<file path="src/rtl/pipe_core_p.sv">
// Four-stage (F, D, E, W) in-order pipelined core with forwarding, regfile
// write-through bypass, taken-branch flushing and a global pipeline enable.
module pipe_core_p #(
  parameter int DATA_W = 8,
  parameter int REG_N  = 8,
  parameter int IMM_W  = 3,
  parameter int PC_W   = 6,
  localparam int RA_W   = $clog2(REG_N),
  localparam int INST_W = 2 + RA_W + IMM_W
) (
  input  logic              clk,
  input  logic              reset,
  input  logic              en,
  output logic [PC_W-1:0]   imem_addr,
  input  logic [INST_W-1:0] imem_data,
  output logic              wb_valid,
  output logic [RA_W-1:0]   wb_reg,
  output logic [DATA_W-1:0] wb_data,
  output logic              br_taken
);

  typedef enum logic [1:0] {
    OP_LI   = 2'b00,
    OP_ADDI = 2'b01,
    OP_BZ   = 2'b10,
    OP_J    = 2'b11
  } op_t;

  logic [PC_W-1:0]   pc;
  logic              ifid_valid;
  logic [INST_W-1:0] ifid_inst;
  logic              idex_valid;
  logic [INST_W-1:0] idex_inst;
  logic [DATA_W-1:0] idex_val;
  logic              exwb_valid;
  logic [RA_W-1:0]   exwb_rd;
  logic [DATA_W-1:0] exwb_data;
  logic [DATA_W-1:0] regs [REG_N];

  logic [RA_W-1:0]      d_rd;
  logic [DATA_W-1:0]    d_val;
  op_t                  e_op;
  logic [RA_W-1:0]      e_rd;
  logic [IMM_W-1:0]     e_imm;
  logic [RA_W+IMM_W-1:0] e_tgt;
  logic [DATA_W-1:0]    e_opnd;
  logic [DATA_W-1:0]    e_result;
  logic                 e_write;
  logic                 e_redirect;
  logic [PC_W-1:0]      e_target;

  assign d_rd  = ifid_inst[INST_W-3 -: RA_W];
  assign d_val = (wb_valid && (exwb_rd == d_rd)) ? exwb_data : regs[d_rd];

  assign e_op   = op_t'(idex_inst[INST_W-1 -: 2]);
  assign e_rd   = idex_inst[INST_W-3 -: RA_W];
  assign e_imm  = idex_inst[IMM_W-1:0];
  assign e_tgt  = idex_inst[RA_W+IMM_W-1:0];
  // A branch tests the forwarded operand, so a write still in W decides it.
  assign e_opnd = (exwb_valid && (exwb_rd == e_rd)) ? exwb_data : idex_val;

  always_comb begin
    e_result   = '0;
    e_write    = 1'b0;
    e_redirect = 1'b0;
    e_target   = '0;
    case (e_op)
      OP_LI: begin
        e_result = DATA_W'(e_imm);
        e_write  = idex_valid;
      end
      OP_ADDI: begin
        e_result = e_opnd + DATA_W'(e_imm);
        e_write  = idex_valid;
      end
      OP_BZ: begin
        e_redirect = idex_valid && (e_opnd == '0);
        e_target   = PC_W'(e_imm);
      end
      OP_J: begin
        e_redirect = idex_valid;
        e_target   = PC_W'(e_tgt);
      end
      default: ;
    endcase
  end

  // A redirect squashes the two younger instructions sitting in IF/ID and ID/EX.
  always_ff @(posedge clk or negedge reset) begin
    if (!reset) begin
      pc         <= '0;
      ifid_valid <= 1'b0;
      ifid_inst  <= '0;
      idex_valid <= 1'b0;
      idex_inst  <= '0;
      idex_val   <= '0;
      exwb_valid <= 1'b0;
      exwb_rd    <= '0;
      exwb_data  <= '0;
    end else if (en) begin
      pc         <= e_redirect ? e_target : pc + PC_W'(1);
      ifid_valid <= !e_redirect;
      ifid_inst  <= imem_data;
      idex_valid <= ifid_valid && !e_redirect;
      idex_inst  <= ifid_inst;
      idex_val   <= d_val;
      exwb_valid <= e_write;
      exwb_rd    <= e_rd;
      exwb_data  <= e_result;
    end
  end

  always_ff @(posedge clk or negedge reset) begin
    if (!reset) begin
      for (int i = 0; i < REG_N; i++) begin
        regs[i] <= '0;
      end
    end else if (wb_valid) begin
      regs[exwb_rd] <= exwb_data;
    end
  end

  assign imem_addr = pc;
  assign wb_valid  = exwb_valid && en;
  assign wb_reg    = exwb_rd;
  assign wb_data   = exwb_data;
  assign br_taken  = e_redirect;

endmodule

</file>
<file path="config.mk">
export PLATFORM = asap7
export DESIGN_NAME = pipe_core_p
export DESIGN_NICKNAME = d
export VERILOG_FILES = /design/src/rtl/pipe_core_p.sv
export SDC_FILE = /design/constraint.sdc
export NUM_CORES = 1
export LEC_CHECK = 0
export BUFFER_PORTS_ARGS = -buffer_cell BUFx2_ASAP7_75t_R
export CORE_MARGIN = 1
export CORE_UTILIZATION = 65
export CORNER = BC
export CTS_BUF_LIST = BUFx4_ASAP7_75t_R BUFx8_ASAP7_75t_R
export DETAILED_ROUTE_END_ITERATION = 10
export GPL_TIMING_DRIVEN = 1
export PLACE_DENSITY_LB_ADDON = 0.15
export SYNTH_ARGS = -nofsm -noshare
export SYNTH_HDL_FRONTEND = slang
export SYNTH_SLANG_ARGS = --single-unit
</file>
<file path="constraint.sdc">
# times in ps, capacitances in fF
create_clock -name clk -period 660 [get_ports clk]
set_input_delay 66 -clock clk [delete_from_list [all_inputs] [get_ports clk]]
set_output_delay 66 -clock clk [all_outputs]
set_load 1 [all_outputs]
</file>
# --- Word-level counts from Yosys, hierarchy flattened ---
# Cells that the tools add are included.
totals:
  wordCells: 52
  ram_bits: 0
  rom_bits: 0
  latch_bits: 0
  ff_bits: 108
  out_inout_bits: 19
  memories: 0
op_classes:
  eq_ne: 5
  n_div: 0
  n_mul: 0
  n_mux: 13
  add_sub_neg: 2
  magnitude_cmp: 3
  reduce_logical: 10
  n_bitwise: 2
  shift: 0
op_table:
  columns: ["op", "count"]
  rows:
  - ["bitwise mux 64 bit", 1]
  - ["2-to-1 mux 8 bit", 5]
  - ["binary-select mux 8 bit (select 3 bit)", 1]
  - ["demux 8 bit (select 3 bit)", 1]
  - ["case mux 8 bit (2 select lines)", 1]
  - ["case mux 6 bit (2 select lines)", 1]
  - ["adder 8 x 3 -> 8 bit", 1]
  - ["greater-or-equal comparator 4 bit, second input constant", 2]
  - ["zero test 8 bit", 1]
  - ["inverter 3 -> 4 bit", 2]
  - ["adder 6 x 1 -> 6 bit, second input constant", 1]
  - ["equality test 3 bit", 2]
  - ["logical AND 1 bit", 6]
  - ["2-to-1 mux 6 bit", 1]
  - ["equality test 2 bit, second input constant", 2]
  - ["< comparator 4 x 1 -> 1 bit, second input constant", 1]
  - ["equality test 2 x 1 -> 1 bit, second input constant", 1]
  - ["zero test 2 bit", 1]
  - ["case mux 1 bit (2 select lines)", 1]
  - ["OR reduction 2 bit", 1]
  - ["zero test 1 bit", 1]
  - ["2-to-1 mux 1 bit", 1]

# --- Depth between registers and ports, before layout ---
# Gate-level depths: netlist (run 1).
depth:
  word_depth: 8
  ltp_mapped: 11
  mapped_depth_nobuf: 9

# --- Worst setup path before layout (run 1) ---
# Ideal clock, no wire load.
synth_timing:
  path_kind: "reg2reg"
  start: "register idex_inst[3]"
  end: "register exwb_data[6], in the netlist wb_data[6]"
  period_less_slack_ps: 277.6
  arrival_ps: 262.8
  path_slack_ps: 382.4
  required_time_ps: 645.1
  path_stages_with_launch: 11
  path_buffers: 1
  cell_sequence: "DFFASRHQNx1 XOR2x1 OR4x1 AO221x1 BUFx3 FAx1 INVx1 MAJx2 OR3x1 XNOR2x2 AO22x1"
synth_between:
  elab_chain_len: 5
synth_rtl:
  columns: ["item", "line_no", "text"]
  rows:
  - ["from (decl)", "33", "logic [INST_W-1:0] idex_inst;"]
  - ["from (signal assigned)", "105", "idex_inst <= ifid_inst;"]
  - ["equality test 3 bit", "60", "assign e_opnd = (exwb_valid && (exwb_rd == e_rd)) ? exwb_data : idex_val;"]
  - ["logical AND 1 bit", "60", null]
  - ["2-to-1 mux 8 bit", "60", null]
  - ["adder 8 x 3 -> 8 bit", "73", "e_result = e_opnd + DATA_W'(e_imm);"]
  - ["case mux 8 bit (2 select lines)", "67", "case (e_op)"]
  - ["to (signal assigned)", "109", "exwb_data <= e_result;"]
  - ["to (decl)", "37", "logic [DATA_W-1:0] exwb_data;"]
# No other way between the ends.
# A chain may end at the register's enable or synchronous reset.

# --- Worst setup path in the final report (run 1) ---
layout_timing:
  start: "register exwb_rd[2], in the netlist wb_reg[2]"
  end: "output port br_taken"
layout_between:
  elab_chain_len: 6
layout_rtl:
  columns: ["item", "line_no", "text"]
  rows:
  - ["from (decl)", "36", "logic [RA_W-1:0] exwb_rd;"]
  - ["from (signal assigned)", "108", "exwb_rd <= e_rd;"]
  - ["equality test 3 bit", "60", null]
  - ["logical AND 1 bit", "60", null]
  - ["2-to-1 mux 8 bit", "60", null]
  - ["zero test 8 bit", "77", "e_redirect = idex_valid && (e_opnd == '0);"]
  - ["logical AND 1 bit", "77", null]
  - ["case mux 1 bit (2 select lines)", "67", null]
  - ["to (decl)", "19", "output logic br_taken"]
# No other way between the ends.

==> results.tsv, run 1 <==
stage	metric	value	unit
sta	min_period	363	ps
global_route	grt_pass1_wl	2850	um
global_route	grt_pass1_vias	5503	
global_route	overflow	0	
clock_network	ctsResizeCount	0	
global_route	grt_usage	0.117	
critical_path	path_class	register to primary output	
global_route	m4_usage	0.0324	
finish	layout_common_cells	DFFASRHQNx1, TIEHIx1, NAND2x1	
floorplan	core	132	sq um
placed_design	dp_hpwl	1250	um
clock_network	cts-root-buf	BUFx4	
power	p_per_area	10200	nW/um^2
power	irDropWorstVdd	0.00380	V
finish	nets	749	
sta	worst_slew_pin_slew	257	ps
power	p_leak	45.6	nW
placed_design	port_buffers	29	
clock_network	path_clk_slew	26	ps
clock_network	postCtsSetupBuffers	0	
placed_design	dp_slack	322	ps
critical_path	startpoint_type	register	
yosys	ys_ff_latch	108	
status	run_status	finished clean	
yosys	synth_warnings	1	
sta	hold_viol	0	
yosys	ys_types	37	
sta	finalWorstSetupSlack	297	ps
drt	drc	0	
floorplan	io_pins	30	
global_route	grt_use_m3	0.245	
sta	max_freq	2750	MHz
placed_design	gp_congestion	0.576	
floorplan	die_area	187	sq um
placed_design	placed_area	94.7	sq um
sta	layout_worst_path_cycle_share	0.551	
drt	drt_iter0_drc	151	
yosys	synth-main-ff-cell	DFFASRHQNx1	
finish	area_growth	9.06	%
clock_network	tritoncts	done	
drt	via_per_inst	7.56	
critical_path	crit_arrival	297	ps
drt	wl	1790	um
finish	drive_gt1_frac	0.278	
floorplan	rows	42	
yosys	synthCells	631	
floorplan	die_w	13.7	um
yosys	synth_area_per_cell	0.141	sq um
global_route	grt_max_degree	61	
drt	via_count	6244	
global_route	top_usage_layer	M2	
finish	n_antenna_cell	0	
clock_network	numClockSinks	108	
global_route	global_route.usage.m2	0.271	
clock_network	clock_latency	53	ps
sta	slew-limit-headroom	0.197	
critical_path	required	594	ps
floorplan	initial_utilization	0.674	
finish	largest_reg_flops	64	
job	cap_violations	0	
yosys	synthArstFlopShare	1.00	
finish	regArea	40.9	sq um
clock_network	cts_made_buffers	9	
critical_path	crit_fanout	12	
drt	first_pass_iters	4	
sta	setup_viol	0	
finish	design_area	96.8	sq um
sta	rsz0062_at_grt	false	
drt	wire_per_inst	2.16	um
yosys	synth_seq_area_share	0.461	
drt	antenna_left	0	
finish	top_register	regs	
sta	setup_tns	0	ps
finish	multiInputGateArea	41.2	sq um
critical_path	critPathCaptureType	primary output	
finish	nFillCells	714	
sta	maxSlewViolCount	0	
clock_network	clockBufferDepth	2	
floorplan	die_h	13.7	um
sta	skew	4.71	ps
hold_path	hold_path_class	input port to register	
clock_network	h-tree-depth	3	
yosys	syn_area	88.7	sq um
clock_network	ctsHoldBuffers	0	
## synth_stat cells, types with 2 or more instances
master       count  area share
DFFASRHQNx1    108        0.46
NAND2x1         99       0.098
OA21x2          78       0.090
INVx1           70       0.035
OA211x2         42       0.055
AO21x1          38       0.037
BUFx2           38       0.031
OR3x1           29       0.029
NOR2x1          18       0.018
AND2x2          14       0.014
AND3x1          14       0.014
AOI21x1         13       0.017
OR4x1           11       0.013
XNOR2x2          6       0.011
AO221x1          5      0.0082
OR2x2            5      0.0049
XOR2x2           5      0.0090
AND4x1           4      0.0046
AND5x1           4      0.0053
BUFx6f           4      0.0066
OAI21x1          4      0.0053
AO21x2           3      0.0035
AO22x1           2      0.0030
AOI211x1         2      0.0039
AOI22x1          2      0.0033
XOR2x1           2      0.0039
## stage by stage
| step | hold WS, ps | std cells | total power [mW] | utilization |
|---|---|---|---|---|
| after detailed placement | 39.4 | 810 | 0.856 | 0.719 |
| after CTS | 22.2 | 826 | 0.985 | 0.735 |
| after global routing | 19.7 | 826 | 1.02 | 0.735 |
| after floorplan | 37.3 | 738 | 0.798 | - |
| after global placement | 39.4 | 810 | 0.850 | 0.719 |
| final | 22.9 | 826 | 0.988 | 0.735 |
## metal layers
metal  vias to the layer above  share of wire  routed length [um]
M1                        2227              -                   -
M2                        3438           0.32                 575
M3                         535           0.52                 924
M4                          44           0.14                 258
M5                           0          0.017                  30
M6                           0              0                   0
M7                           -              0                   0
## power by group
| part | internal [mW] | switching [mW] | leakage [nW] |
|---|---|---|---|
| Clock | 0.0418 | 0.0921 | 1.24 |
| Sequential | 0.372 | 0.0905 | 12.9 |
| Combinational | 0.222 | 0.169 | 31.5 |
| Total | 0.636 | 0.351 | 45.6 |
## critical path, stage by stage (launching register included)
cell,delay [ps]
DFFASRHQNx1,69
XOR2x2,33
OR4x1,49
OR3x1,33
AO31x2,25
INVx2,15
BUFx2,16
## layout make-up
class	count	share of cell area
Inverter	71	0.0322
Tap cell	84	0.0253
Clock inverter	7	0.0118
Multi-Input combinational cell	408	0.426
Tie cell	108	0.0488
Clock buffer	9	0.00949
Sequential cell	108	0.423
Timing Repair Buffer	31	0.0237
## kinds of logic (layout without fill, tap and decap cells)
family	after synthesis	in the layout	share of synthesized area
AND/OR/NAND/NOR	200	200	0.202
buffers and inverters	114	118	0.0740
other	1	108	0.000493
adder cells (fa/ha/maj)	2	2	0.00378
flip-flops	108	108	0.461
AO/OA/AOI/OAI	193	193	0.234
XOR/XNOR	13	13	0.0238
## final timing paths
path	slack (ps)	end	from	cells after the start
min in group asynchronous	39	ifid_inst[2]	reset	1
worst max register to register	312	idex_val[5]	ifid_inst[3]	7
worst min register to register	41	ifid_valid	ifid_valid	1
worst min-delay path	23	ifid_inst[1]	imem_data[1]	2
max in group asynchronous	498	regs[28]	reset	2
worst max-delay path	297	br_taken	wb_reg[2]	6
Note: power is estimated with default switching activity, not from simulation.
==> inputs of run 2 (changes only) <==
--- a/config.mk
+++ b/config.mk
@@ -7,7 +7,7 @@
 export LEC_CHECK = 0
 export BUFFER_PORTS_ARGS = -buffer_cell BUFx2_ASAP7_75t_R
 export CORE_MARGIN = 1
-export CORE_UTILIZATION = 65
+export CORE_UTILIZATION = 57
 export CORNER = BC
 export CTS_BUF_LIST = BUFx4_ASAP7_75t_R BUFx8_ASAP7_75t_R
 export DETAILED_ROUTE_END_ITERATION = 10
==> constraint.sdc (replaced) <==
# times in ps, capacitances in fF
create_clock -name clk -period 330 [get_ports clk]
set_input_delay 33 -clock clk [delete_from_list [all_inputs] [get_ports clk]]
set_output_delay 33 -clock clk [all_outputs]
set_load 1 [all_outputs]
==> results.tsv, run 2 (synthesis results as in run 1) <==
stage	metric	value	unit	change
status	run_status	complete, but fails checks		was finished clean
status	violations	hold timing		
drt	via_count	6254		was 6244
clock_network	tritoncts	done		unchanged
floorplan	io_pins	30		unchanged
critical_path	crit_path_top_delay_cell	DFFASRHQNx1		unchanged
sta	max_freq	3180	MHz	
finish	design_area	97.7	sq um	was 96.8 sq um
finish	regArea	40.9	sq um	unchanged
clock_network	clockBufferDepth	2		unchanged
critical_path	r2r_start	idex_inst[4]		was ifid_inst[3]
clock_network	numClockSinks	108		unchanged
critical_path	path_class	register to primary output		unchanged
drt	drc	0		unchanged
sta	setup_viol	0		unchanged
placed_design	placed_area	95.5	sq um	was 94.7 sq um
hold_path	hold_path_class	input port to asynchronous set/reset pin		was input port to register
critical_path	critPathLaunch	idex_inst[4]		was wb_reg[2]
finish	n_antenna_cell	0		unchanged
finish	nets	762		was 749
sta	setup_tns	0	ps	unchanged
floorplan	die_area	210	sq um	was 187 sq um
clock_network	clock_latency	51	ps	was 53 ps
drt	wl	1770	um	was 1790 um
global_route	overflow	0		unchanged
floorplan	die_h	14.5	um	was 13.7 um
sta	slew-limit-headroom	0.388		was 0.197
finish	area_growth	10.1	%	was 9.06%
critical_path	startpoint_type	register		unchanged
global_route	grt_max_degree	109		was 61
global_route	grt_pass1_wl	2870	um	was 2850 um
power	p_leak	46.6	nW	was 45.6 nW
clock_network	cts_made_buffers	9		unchanged
critical_path	critPathCaptureType	primary output		unchanged
critical_path	max_stage_delay	62	ps	was 69 ps
critical_path	required	297	ps	was 594 ps
finish	largest_reg_flops	64		unchanged
job	cap_violations	0		unchanged
critical_path	critical_path.cell_chain	XOR2x1 > OR4x1 > BUFx3 > OR3x1 > AO31x2 > INVx2 > BUFx2		was XOR2x2 > OR4x1 > OR3x1 > AO31x2 > INVx2 > BUFx2
placed_design	dp_hpwl	1210	um	was 1250 um
global_route	grt_usage	0.106		was 0.117
critical_path	cp_top_family	flip-flops		was simple AND/OR/NAND/NOR gates
sta	layout_worst_path_cycle_share	0.953		
drt	first_pass_iters	4		unchanged
drt	antenna_left	0		unchanged
critical_path	crit_fanout	9		was 12
placed_design	port_buffers	29		unchanged
floorplan	initial_utilization	0.588		was 0.674
critical_path	critPathBufInv	3		was 2
placed_design	gp_congestion	0.550		was 0.576
sta	min_period	314	ps	
sta	rsz0062_at_grt	false		unchanged
sta	maxSlewViolCount	0		unchanged
sta	hold_viol	2		was 0
critical_path	crit_arrival	281	ps	was 297 ps
clock_network	path_clk_slew	22	ps	was 26 ps
finish	nFillCells	799		was 714
power	p_per_area	20200	nW/um^2	was 10200 nW/um^2
finish	drive_gt1_frac	0.290		was 0.278
clock_network	cts-root-buf	BUFx4		unchanged
sta	hold-worst-slack	-0.700	ps	was 22.9 ps
finish	fin_cells	845		was 826
drt	wire_per_inst	2.09	um	was 2.16 um
sta	skew	4.05	ps	was 4.71 ps
floorplan	rows	45		was 42
finish	top_register	regs		unchanged
clock_network	h-tree-depth	3		unchanged
placed_design	dpl.cell_count	823		was 810
floorplan	die_w	14.5	um	was 13.7 um
floorplan	core	151	sq um	was 132 sq um
drt	drt_iter0_drc	226		was 151
drt	via_per_inst	7.40		was 7.56
power	irDropWorstVdd	0.00524	V	was 0.00380 V
finish	layout_common_cells	DFFASRHQNx1, TIEHIx1, NAND2x1		unchanged
sta	worst_slew_pin_slew	196	ps	was 257 ps
global_route	grt_pass1_vias	5630		was 5503
finish	multiInputGateArea	41.2	sq um	unchanged
clock_network	ctsResizeCount	0		unchanged
run 2: power breakdown:
part | switching [mW] | internal [mW] | total [mW] | leakage, nW
sequential | 0.162 | 0.745 | 0.907 | 12.9
combinational | 0.348 | 0.445 | 0.794 | 32.4
clock | 0.163 | 0.113 | 0.276 | 1.32
total | 0.674 | 1.30 | 1.98 | 46.6
run 2: per-stage QoR:
step | power, mW | util | setup slack, ps | hold slack, ps
after global routing | 2.04 | 0.647 | 6.14 | 0.571
after CTS | 1.97 | 0.647 | 15.5 | 1.98
after detailed placement | 1.71 | 0.633 | 42.5 | 39.4
after floorplan | 1.60 | - | 52.4 | 16.1
final | 1.98 | 0.647 | 15.6 | -0.700
after global placement | 1.69 | 0.633 | 46.9 | 38.7
run 2: layer usage:
layer / GRT usage / vias up / wire (um)
M1: - / 2254 / -
M2: 0.257 / 3518 / 637
M5: 0.0189 / 0 / 23
M6: 0 / 0 / 0
M3: 0.214 / 458 / 900
M4: 0.0266 / 24 / 204
M7: 0 / - / 0
run 2: layout make-up:
cell class,count,share of cell area
clock buffer,13,0.0151
clock inverter,3,0.00254
inverter,71,0.0319
multi-input combinational,408,0.421
sequential,108,0.419
tap,90,0.0269
tie,108,0.0484
timing repair buffer,44,0.0348
run 2: path summary, 6_finish.rpt:
kind | cells past startpoint | endpoint | slack, ps
setup / recovery | 7 | br_taken | 16
max in group asynchronous | 2 | regs[27] | 268
min in group clk | 3 | ifid_inst[4] | 3
hold reg to reg | 1 | ifid_valid | 40
hold / removal | 2 | regs[62] | -0.7
setup reg to reg | 9 | wb_data[6] | 36
run 2: repair_timing:
action	CTS	global route
hold buffers	5	1
endpoints found under the hold margin	5	1
setup buffers	0	0
==> inputs of run 3 (changes only) <==
--- a/config.mk
+++ b/config.mk
@@ -12,7 +12,7 @@
 export CTS_BUF_LIST = BUFx4_ASAP7_75t_R BUFx8_ASAP7_75t_R
 export DETAILED_ROUTE_END_ITERATION = 10
 export GPL_TIMING_DRIVEN = 1
-export PLACE_DENSITY_LB_ADDON = 0.15
+export PLACE_DENSITY_LB_ADDON = 0.25
 export SYNTH_ARGS = -nofsm -noshare
 export SYNTH_HDL_FRONTEND = slang
 export SYNTH_SLANG_ARGS = --single-unit
==> constraint.sdc (replaced) <==
# times in ps, capacitances in fF
create_clock -name clk -period 330 [get_ports clk]
set_input_delay 33 -clock clk [delete_from_list [all_inputs] [get_ports clk]]
set_output_delay 33 -clock clk [all_outputs]
set_load 10 [all_outputs]
==> results.tsv, run 3 (synthesis results as in run 1) <==
stage	metric	value	unit	change
status	run_status	finished clean		was complete, but fails checks
floorplan	rows	45		unchanged
critical_path	path_class	register to primary output		unchanged
drt	wl_m2	634	um	was 637 um
critical_path	reg2reg_depth	10		was 9
finish	top_register	regs		unchanged
sta	layout_worst_path_cycle_share	0.958		was 0.953
drt	wire_per_inst	2.10	um	was 2.09 um
clock_network	clockBufferDepth	2		unchanged
power	p_per_area	20900	nW/um^2	was 20200 nW/um^2
critical_path	r2r_end	wb_data[6]		unchanged
critical_path	rrSetupSlack	46	ps	was 36 ps
floorplan	die_h	14.5	um	unchanged
hold_path	hold_path_class	input port to register		was input port to asynchronous set/reset pin
finish	area_growth	11.2	%	was 10.1%
clock_network	path_clk_slew	25	ps	was 22 ps
finish	finish.utilization	0.654		was 0.647
drt	m3_length	939	um	was 900 um
floorplan	initial_utilization	0.588		unchanged
sta	rsz0062_at_grt	false		unchanged
finish	layout_common_cells	DFFASRHQNx1, TIEHIx1, NAND2x1		unchanged
global_route	overflow	0		unchanged
placed_design	gp_congestion	0.573		was 0.550
clock_network	numClockSinks	108		unchanged
placed_design	dp_hpwl	1250	um	was 1210 um
sta	slew-limit-headroom	0.517		was 0.388
finish	n_antenna_cell	0		unchanged
finish	nFillCells	802		was 799
critical_path	crit_fanout	9		unchanged
drt	via_per_inst	7.32		was 7.40
critical_path	crit_arrival	283	ps	was 281 ps
drt	wl	1800	um	was 1770 um
drt	m4WireLength	199	um	was 204 um
global_route	grt_max_degree	68		was 109
hold_path	hold_start	imem_data[6]		
clock_network	clock_latency	51	ps	about the same
critical_path	required	297	ps	about the same
hold_path	holdPathStages	3		
placed_design	port_buffers	29		unchanged
sta	hold-worst-slack	2.34	ps	was -0.700 ps
hold_path	hold-path-endpoint	ifid_inst[6]		
power	irDropWorstVdd	0.00583	V	was 0.00524 V
power	p_leak	47.2	nW	was 46.6 nW
drt	first_pass_iters	4		unchanged
finish	largest_reg_flops	64		unchanged
drt	drc	0		unchanged
global_route	grt_pass1_vias	5663		was 5630
sta	setup_viol	0		unchanged
global_route	grt_usage	0.106		about the same
critical_path	r2r_start	wb_reg[1]		was idex_inst[4]
drt	via_count	6262		was 6254
sta	max_freq	3160	MHz	was 3180 MHz
sta	maxSlewViolCount	0		unchanged
sta	worst_slew_pin_slew	154	ps	was 196 ps
clock_network	ctsResizeCount	0		unchanged
global_route	grt_pass1_wl	2850	um	was 2870 um
clock_network	tritoncts	done		unchanged
finish	nets	773		was 762
critical_path	critPathLaunch	idex_inst[3]		was idex_inst[4]
sta	setup_tns	0	ps	unchanged
finish	drive_gt1_frac	0.300		was 0.290
power	total_power	2.06	mW	was 1.98 mW
job	cap_violations	0		unchanged
clock_network	cts-root-buf	BUFx4		unchanged
sta	hold_viol	0		was 2
clock_network	cts_made_buffers	9		unchanged
drt	drt_iter0_drc	117		was 226
critical_path	startpoint_type	register		unchanged
drt	top_layer_used	M5		unchanged
drt	antenna_left	0		unchanged
critical_path	critPathCaptureType	primary output		unchanged
floorplan	die_w	14.5	um	unchanged
clock_network	h-tree-depth	3		unchanged
sta	min_period	316	ps	was 314 ps
sta	skew	4.42	ps	was 4.05 ps
floorplan	die_area	210	sq um	unchanged
floorplan	io_pins	30		unchanged
floorplan	core	151	sq um	unchanged
## run 3: cell count changes in the layout (fill, tap and decap cells not counted), sizes merged
cell	before	now
CKINVDC	0	1
BUF	57	65
INV	74	76
## run 3: cell type report
type	instances	area [sq um]	area share
multi-input combinational	408	41.2	0.417
sequential	108	40.9	0.415
clock buffer	10	1.02	0.0103
clock inverter	6	0.773	0.00783
tap	90	2.62	0.0266
tie	108	4.72	0.0479
inverter	71	3.12	0.0316
timing repair buffer	55	4.32	0.0437
## run 3: worst max-delay path by stage
stage	end	slack, ps	depth (start not counted)
global route	br_taken	3	7
finish	br_taken	14	7
floorplan	wb_data[6]	52	10
CTS	br_taken	7	7
global placement	wb_data[6]	43	9
detailed placement	wb_data[6]	39	9
## run 3: per-layer routing
layer	track usage	up-vias
M1	-	2276
M3	0.224	437
M6	0	0
M7	0	-
M2	0.244	3513
M4	0.0334	36
M5	0.0163	0
## run 3: timing repair
item                                    4_1_cts  5_1_grt
hold endpoints to repair                      5        4
endpoints found under the setup margin        1        1
hold buffers                                  5        4
setup buffers                                 2        1
pin swaps                                     0        0
## run 3: worst max-delay path, stage by stage, from the launching register on
cell         delay (ps)
DFFASRHQNx1          51
XOR2x1               23
OR4x1                38
BUFx3                23
OR3x1                23
AO31x2               24
INVx2                15
BUFx2                29
## run 3: where the power goes
group	leakage (nW)	internal (mW)	switching, mW
clock network	1.20	0.0864	0.177
logic	33.1	0.455	0.434
registers	12.9	0.744	0.164
total	47.2	1.29	0.776
## run 3: through the flow
stage / instances / setup slack, ps / cell area [sq um]
6_report: 856 / 14.0 / 98.7
5_1_grt: 856 / 3.41 / 98.7
4_1_cts: 851 / 6.50 / 98.3
3_5_place_dp: 828 / 39.3 / 96.0
3_3_place_gp: 828 / 43.0 / 96.0
2_1_floorplan: 738 / 52.3 / 93.4
